## config.mk

```make
export PLATFORM = ihp-sg13g2
export DESIGN_NAME = sat_counter
export DESIGN_NICKNAME = d
export VERILOG_FILES = /design/src/rtl/sat_counter.sv
export SDC_FILE = /design/constraint.sdc
export NUM_CORES = 1
export LEC_CHECK = 0
export ABC_AREA = 1
export BUFFER_PORTS_ARGS = -buffer_cell sg13g2_buf_2
export CAP_MARGIN = 0
export CORE_ASPECT_RATIO = 1.25
export CORE_MARGIN = 20
export CORE_UTILIZATION = 30
export CTS_BUF_LIST = sg13g2_buf_2 sg13g2_buf_4 sg13g2_buf_8
export DETAILED_ROUTE_END_ITERATION = 6
export PLACE_DENSITY = 0.58
export SYNTH_ARGS = -nofsm -noshare
export SYNTH_HDL_FRONTEND = slang
export SYNTH_SLANG_ARGS = --single-unit
```

## constraint.sdc

```tcl
create_clock -name emu_clk -period 2.6 [get_ports emu_clk]
set_clock_uncertainty 0.15 [all_clocks]
set_input_delay 0.52 -clock emu_clk [delete_from_list [all_inputs] [get_ports emu_clk]]
set_output_delay 0.52 -clock emu_clk [all_outputs]
set_load 0.01 [all_outputs]
```

## src/rtl/sat_counter.sv

```systemverilog
// Saturating up-counter with synchronous clear.
module sat_counter #(
  parameter int W = 32
) (
  input  logic         emu_clk,
  input  logic         rst,
  input  logic         clr,
  input  logic         inc,
  output logic [W-1:0] count
);

  always_ff @(posedge emu_clk) begin
    if (rst || clr)                    count <= '0;
    else if (inc && count != {W{1'b1}}) count <= count + W'(1);
  end

endmodule

```

* Word level (Yosys, flattened, before mapping) *
Index checks and enable logic that the tools add are counted.

operators by class
  reductions and logical operators = 2
  equality and inequality tests = 1
  $add $sub $neg = 1

operators with widths
  kind                                                             number
  32-bit by 1-bit adder with 32-bit output, second input constant  1
  32-bit inequality test, second input constant                    1
  1-bit logical AND                                                1
  1-bit logical OR                                                 1

word-level totals
  output and inout port bits = 32
  input port bits = 4
  bits in registers = 32
  word-level logic and storage cells = 5

* Longest topological paths before layout *
Gate-level depths: netlist (run 1).

  depth after elaboration = 2
  mapped depth = 15
  depth with buffers taken out = 15

* Worst setup path after synthesis (run 1) *
OpenSTA, ideal clock, no wires.

  path type = reg2reg
  start point = register count[0]
  end point = register count[14]
  stages on the path, launching flop included = 15
  period minus slack after synthesis = 2.059 ns
  data arrival time = 1.785 ns
  path slack = 0.541 ns
  path buffers = 2
  data required time = 2.326 ns
  setup time = 0.124 ns
  cell sequence = dfrbpq_1 > nand2_2 > nor3_2 > nand4_1 > nor3_2 > nand4_1 > nor3_2 > nand4_1 > nor3_1 > nand3_1 > buf_4 > buf_4 > nand2_1 > nand2_1 > a21oi_1

on the way
  longest elaborated chain between the ends = 2
  elaborated cells on any way between the ends = 3
  classes of those cells = add/sub: 1; eq/ne: 1; reduce/logical: 1

ends and longest elaborated chain
  what                                                                                              RTL line  text
  start: declaration                                                                                9         output logic [W-1:0] count
  start signal: assignment                                                                          14        else if (inc && count != {W{1'b1}}) count <= count + W'(1);
  parallel branches: the longest is 2 deep, another holds 32-bit by 1-bit adder with 32-bit output  -

Several ways; the timed one is not identified.
A chain may end at the register's enable or synchronous reset.

* Worst setup path after layout (run 1) *
  start point = register count[0]
  end point = register count[9]

Same word-level chain as after synthesis.

==> results by group, run 1 <==
Run status
  • Status: finished clean

Placement
  • IO Port Bufs: 35
  • Dpl hpwl: 5.31 mm
  • Worst slack, placed: 0.266 ns
  • Placer Congestion: roughly 0.47

Final layout
  • Share of layout cells above drive strength 1: 16.5%
  • ANT cells: 0
  • Reg with most FFs: count
  • Fin nets: 346
  • # fillers: 754
  • Layout area overhead: 20.2%
  • Largest register FFs: 32
  • Largest regs: count (32)

Route
  • Via count: 1732
  • DR pass1 iterations: 4
  • DR iter-0 viols: 58
  • Routed wl Metal3: 2.55 mm
  • # DRC: 0
  • Post-route ant nets: 0
  • Metal2 wire length: 3.92 mm
  • Drt total wl: 6.56 mm
  • Wire per inst: just under 20 um
  • Metal4 wire length: 101 um
  • Routed vias/inst: 5.09

Clocking
  • H-tree depth: 3
  • CTS tree: done
  • Clock slew at reported path FFs: 0.04 ns
  • Post-cts resize count: 0
  • Clock Path Buffers: 2
  • Clk sink count: 32
  • Root buffer cell: buf_4
  • Worst skew pair latency: 0.23 ns
  • Cts bufs inserted: 9

Job
  • Max-Cap Viols: 0

Die
  • Tap cells: 0
  • Die area: 21800 um2
  • Initial Util: just over 30%
  • Die Y: 160 um
  • Core area: 11200 um2
  • Core Rows: 31
  • # IOs: 36
  • Die X: 136 um

STA
  • RSZ-0062 raised after global routing: no
  • Final hold vios: 0
  • Minimum clock period: 2.33 ns
  • PnR worst setup slack: approximately 0.27 ns
  • Fin crit share: 89.4%
  • Max frequency: approximately 430 MHz
  • Worst slew margin: between 90% and 100%
  • Slew Limit Fails: 0
  • Final setup fails: 0
  • Setup TNS: 0 ns
  • Max-fanout violation count: 0
  • Slew of the pin with the lowest slew margin: 0.217 ns

Critical path
  • CP max stage cell: dfrbpq_1
  • R2R cell count: 14
  • CP Max Fanout: 8
  • Critical Path Start Type: flip-flop
  • Data arrival, critical path: 2.28 ns
  • CP endpoint kind: flip-flop
  • Crit Path Class: flip-flop to flip-flop
  • Crit-path max cell delay: 0.23 ns
  • CP cell instances: nand2_2 -> nor3_2 -> nand4_1 -> nor3_2 -> nand4_1 -> nor3_2 -> nand4_1 -> nor3_1 -> nand3_1 -> buf_1 -> buf_1 -> nand3_1 -> nand2_1 -> nor2_1
  • Critical Path RT: 2.55 ns

Pwr
  • Pwr dens: 231 nW/um2
  • Maximum vdd drop: 1.69 mV
  • LEAKAGE: between 0.4 and 0.5 uW

Yosys
  • Netlist cell types: 24
  • Seq/Total Area, Yosys: 45.2%
  • Avg Cell Area, Syn: 13.4 um2
  • Synthesized cell area: 3470 um2
  • Most common library cells after synthesis: nand2_1 (63), dfrbpq_1 (32), inv_1 (27)
  • Main synth FF type: dfrbpq_1
  • Top post-synthesis cells by area: dfrbpq_1 (45%), nand2_1 (13%), nand3_1 (6.3%)
  • Synth top area share: 45.2%
  • Top cell type by total area after synthesis: dfrbpq_1
  • Yosys reg bits: 32
  • Most frequent cell after synthesis: nand2_1
  • Synth warn: 1
  • Synth Instances: 258

Global route
  • Largest net degree at the start of global routing: 9
  • First-pass GRT wire length: 10.5 mm
  • Total grt overflow: 0
  • Initial antenna violation count: 0
  • Total GRT Usage: around 4.4%
  • Vias in the first global route: 1751

Min path
  • Worst hold stages: 2
  • Hold crit path type: flip-flop to flip-flop
[final timing paths]
kind	start	to	slack (ns)
worst max-delay path	count[0]	count[9]	0.27
worst min-delay path	count[29]	count[29]	0.16
worst max register to register	count[0]	count[9]	0.27
worst min register to register	count[29]	count[29]	0.16
[power by group]
group	switching, uW	internal, uW
registers	3.00	672
clock network	112	126
logic	29.6	16.9
total	144	815
[timing repair]
item	CTS	global route
setup endpoints to repair	0	7
hold buffers	0	0
setup buffers	0	1
[cells by family after synthesis]
group	after synthesis	synth area share, %
xor+xnor	7	2.93
buf+inv	38	7.28
flops	32	45.2
simple gates	155	37.8
other cells	1	0.209
compound gates	25	6.54
[layout make-up]
cell class	instances	area [um2]	share of cell area (%)
Clock buffer	9	131	3.14
Inverter	28	154	3.70
Tie cell	32	232	5.58
Multi-Input combinational cell	187	1640	39.3
Sequential cell	32	1570	37.6
Timing Repair Buffer	52	441	10.6
[cell usage in the layout (no fill, tap or decap), types with 5 or more instances in the layout]
cell type | synthesis | layout
a21oi_1 | 20 | 20
buf_1 | 5 | 17
buf_2 | 2 | 35
buf_4 | 3 | 9
dfrbpq_1 | 32 | 32
inv_1 | 27 | 27
nand2_1 | 63 | 63
nand3_1 | 24 | 24
nor2_1 | 25 | 25
nor2b_1 | 11 | 11
nor3_1 | 10 | 10
o21ai_1 | 5 | 5
tiehi | 1 | 32
xnor2_1 | 7 | 7
[per-layer routing]
metal / part of all wire [%] / GRT usage (%) / up-vias
Metal1: - / - / 979
Metal2: 60 / 12.5 / 730
Metal3: 39 / 5.84 / 23
Metal4: 1.5 / 0 / 0
Metal5: 0 / 0 / -
[per-stage QoR]
step           instances  area [um2]  utilization, %  hold slack [ns]  power, uW
3_3_place_gp         330        4030            36.0            0.150        729
4_1_cts              339        4160            37.1            0.165        972
2_1_floorplan        289        3690               -            0.154        714
5_1_grt              340        4160            37.2            0.199       1000
6_report             340        4160            37.2            0.162        960
3_5_place_dp         330        4030            36.0            0.154        729
[worst max-delay path, delay by kind of cell, from the launching register on]
kind	cells	cell delay, ns
buffers and inverters	2	0.33
flip-flops	1	0.23
AND/OR/NAND/NOR	12	1.49
Power figures use the tool's default switching activity.
==> run 2: changes to the inputs <==
Settings changed: BUFFER_PORTS_ARGS -buffer_cell sg13g2_buf_2 to -buffer_cell sg13g2_buf_4, CORE_UTILIZATION 30 to 40, HOLD_SLACK_MARGIN set to 0.1, PLACE_DENSITY 0.58 to 0.71.
==> run 2 against run 1 <==
Against the previous run: global-route usage rose by 0.97 points; cell area rose by 5.6%; first-iteration DRC count rose by 59%; die area fell by 19%; final cell count rose by 1.2%; via count rose by 4.2%; clock power rose by 2%.
==> results by group, run 2 (synthesized netlist as in run 1, its figures left out) <==
Run status
  • Status: finished clean (unchanged)

Critical path
  • CP max stage cell: dfrbpq_1 (unchanged)
  • Crit-path leading delay family: simple AND/OR/NAND/NOR gates (unchanged)
  • R2R cell count: 14 (unchanged)
  • CP Buf/Inv Count: 2 (unchanged)
  • CP cell instances: nand2_2 -> nor3_2 -> nand4_1 -> nor3_2 -> nand4_1 -> nor3_2 -> nand4_1 -> nor3_1 -> nand3_1 -> buf_2 -> buf_1 -> nand2_1 -> nand2_1 -> a21oi_1 (was nand2_2 -> nor3_2 -> nand4_1 -> nor3_2 -> nand4_1 -> nor3_2 -> nand4_1 -> nor3_1 -> nand3_1 -> buf_1 -> buf_1 -> nand3_1 -> nand2_1 -> nor2_1)
  • CP endpoint kind: flip-flop (unchanged)
  • Reg2reg end: count[15] (was count[9])
  • Critical Path RT: 2.55 ns (about the same)
  • Crit Path Class: flip-flop to flip-flop (unchanged)
  • Data arrival, critical path: 2.34 ns (was 2.28 ns)
  • CP Max Fanout: 6 (was 8)
  • Worst setup path startpoint: count[0] (unchanged)
  • Worst r2r src: count[0] (unchanged)
  • Crit-path max cell delay: 0.24 ns (was 0.23 ns)
  • Register-to-register setup slack: 0.21 ns (was 0.27 ns)
  • Critical Path Start Type: flip-flop (unchanged)

Route
  • Routed vias/inst: 5.24 (was 5.09)
  • Drt total wl: 6.64 mm (was 6.56 mm)
  • Wire per inst: 19.3 um (about the same)
  • Via count: 1804 (was 1732)
  • DR iter-0 viols: 92 (was 58)
  • DR pass1 iterations: 4 (unchanged)
  • # DRC: 0 (unchanged)
  • Post-route ant nets: 0 (unchanged)

Placement
  • Dpl hpwl: 5.29 mm (was 5.31 mm)
  • Placer Congestion: 0.516 (was 0.468)
  • Placed Instances: 329 (was 330)
  • IO Port Bufs: 35 (unchanged)
  • Worst slack, placed: 0.121 ns (was 0.266 ns)

Final layout
  • Reg with most FFs: count (unchanged)
  • ANT cells: 0 (unchanged)
  • Largest register FFs: 32 (unchanged)
  • Most frequent cells in the layout: nand2_1 (62), buf_4 (44), dfrbpq_1 (32), tiehi (32), inv_1 (27) (was nand2_1 (63), buf_2 (35), dfrbpq_1 (32), tiehi (32), inv_1 (27))
  • Commonest non-fill, non-tap cell in the layout: nand2_1 (unchanged)
  • Fin nets: 350 (was 346)
  • Layout area overhead: 26.9% (was 20.2%)
  • Largest regs: count (32) (unchanged)
  • Share of layout cells above drive strength 1: 18.0% (was 16.5%)
  • Post-route insts no fill: 344 (was 340)

Clocking
  • Clock Path Buffers: 2 (unchanged)
  • Cts bufs inserted: 9 (unchanged)
  • Root buffer cell: buf_4 (unchanged)
  • H-tree depth: 3 (unchanged)
  • Worst skew pair latency: 0.23 ns (about the same)
  • Clk sink count: 32 (unchanged)
  • CTS tree: done (unchanged)
  • Clock slew at reported path FFs: 0.04 ns (about the same)

Die
  • Core Rows: 26 (was 31)
  • Die Y: 144 um (was 160 um)
  • Initial Util: 42.5% (was 31.0%)
  • Tap cells: 0 (unchanged)
  • Core area: 8160 um2 (was 11200 um2)
  • Die area: 17800 um2 (was 21800 um2)
  • # IOs: 36 (unchanged)
  • Die X: 123 um (was 136 um)

Global route
  • Metal2 usage: 14.6% (was 12.5%)
  • Total GRT Usage: 5.38% (was 4.41%)
  • Initial antenna violation count: 0 (unchanged)
  • Gr busiest metal: Metal2 (unchanged)
  • Vias in the first global route: 1722 (was 1751)
  • First-pass GRT wire length: 10.7 mm (was 10.5 mm)
  • Total grt overflow: 0 (unchanged)
  • Metal4 GRT Util: 0% (unchanged)
  • GRT Metal3 Usage: 7.73% (was 5.84%)
  • Largest net degree at the start of global routing: 9 (unchanged)

STA
  • PnR worst setup slack: 0.213 ns (was 0.274 ns)
  • Slew Limit Fails: 0 (unchanged)
  • Max frequency: 419 MHz (was 430 MHz)
  • Minimum clock period: 2.39 ns (was 2.33 ns)
  • Fin crit share: 91.8% (was 89.4%)
  • Final hold vios: 0 (unchanged)
  • Setup TNS: 0 ns (unchanged)
  • Max-fanout violation count: 0 (unchanged)
  • Slew of the pin with the lowest slew margin: 0.264 ns (was 0.217 ns)
  • Worst slew margin: 89.5% (was 91.4%)
  • Final setup fails: 0 (unchanged)

Pwr
  • Maximum vdd drop: 1.92 mV (was 1.69 mV)
  • LEAKAGE: 0.248 uW (was 0.447 uW)
  • Pwr dens: 220 nW/um2 (was 231 nW/um2)

Min path
  • Hold crit path type: flip-flop to flip-flop (unchanged)
  • Hold EP: count[29] (unchanged)
  • Worst hold stages: 2 (unchanged)
  • Hold wc startpoint: count[29] (unchanged)

Job
  • Max-Cap Viols: 0 (unchanged)
[run 2: cell count changes in the layout (fill, tap and decap cells not counted), sizes merged]
cell and delta:
buf +4
[run 2: area by class of cell]
type                            instances  area [um2]
Sequential cell                        32        1570
Tie cell                               32         232
Fill cell                             511        3760
Timing Repair Buffer                   56         670
Inverter                               28         154
Multi-Input combinational cell        187        1640
Clock buffer                            9         131
[run 2: through the flow]
stage / util, % / total power [uW] / hold slack (ns) / cell area, um2
floorplan: - / 714 / 0.154 / 3690
global placement: 51.6 / 732 / 0.149 / 4210
detailed placement: 51.6 / 732 / 0.157 / 4210
CTS: 53.2 / 978 / 0.169 / 4340
global route: 53.9 / 1010 / 0.184 / 4400
finish: 53.9 / 967 / 0.162 / 4400
[run 2: worst max path at each step]
stage,endpoint,slack [ns],cells after the start
finish,count[15],0.21,14
global route,count[15],-0.02,14
global placement,count[9],0.30,14
floorplan,count[14],0.54,14
CTS,count[26],0.12,13
detailed placement,count[6],0.12,14
[run 2: layer usage]
layer / up-vias / wire length (um)
Metal2: 771 / 3810
Metal5: - / 0
Metal1: 990 / -
Metal3: 43 / 2610
Metal4: 0 / 218
[run 2: timing repair]
item                                    in CTS  in global routing
hold endpoints to repair                     0                  0
endpoints found under the setup margin       0                 29
hold buffers                                 0                  0
setup buffers                                0                  6
gates resized for setup                      0                  5
[run 2: report_power, final]
group	internal [uW]	switching, uW	total [uW]
Combinational	20.0	29.9	50.0
Clock	126	115	242
Sequential	672	3.21	675
Total	818	149	967
[run 2: tightest hold or removal path: cells and delay by family, from the launching register on]
family	cells	cell delay, ns
AO/OA/AOI/OAI	1	0.05
buffers and inverters	1	0.04
flip-flops	1	0.19
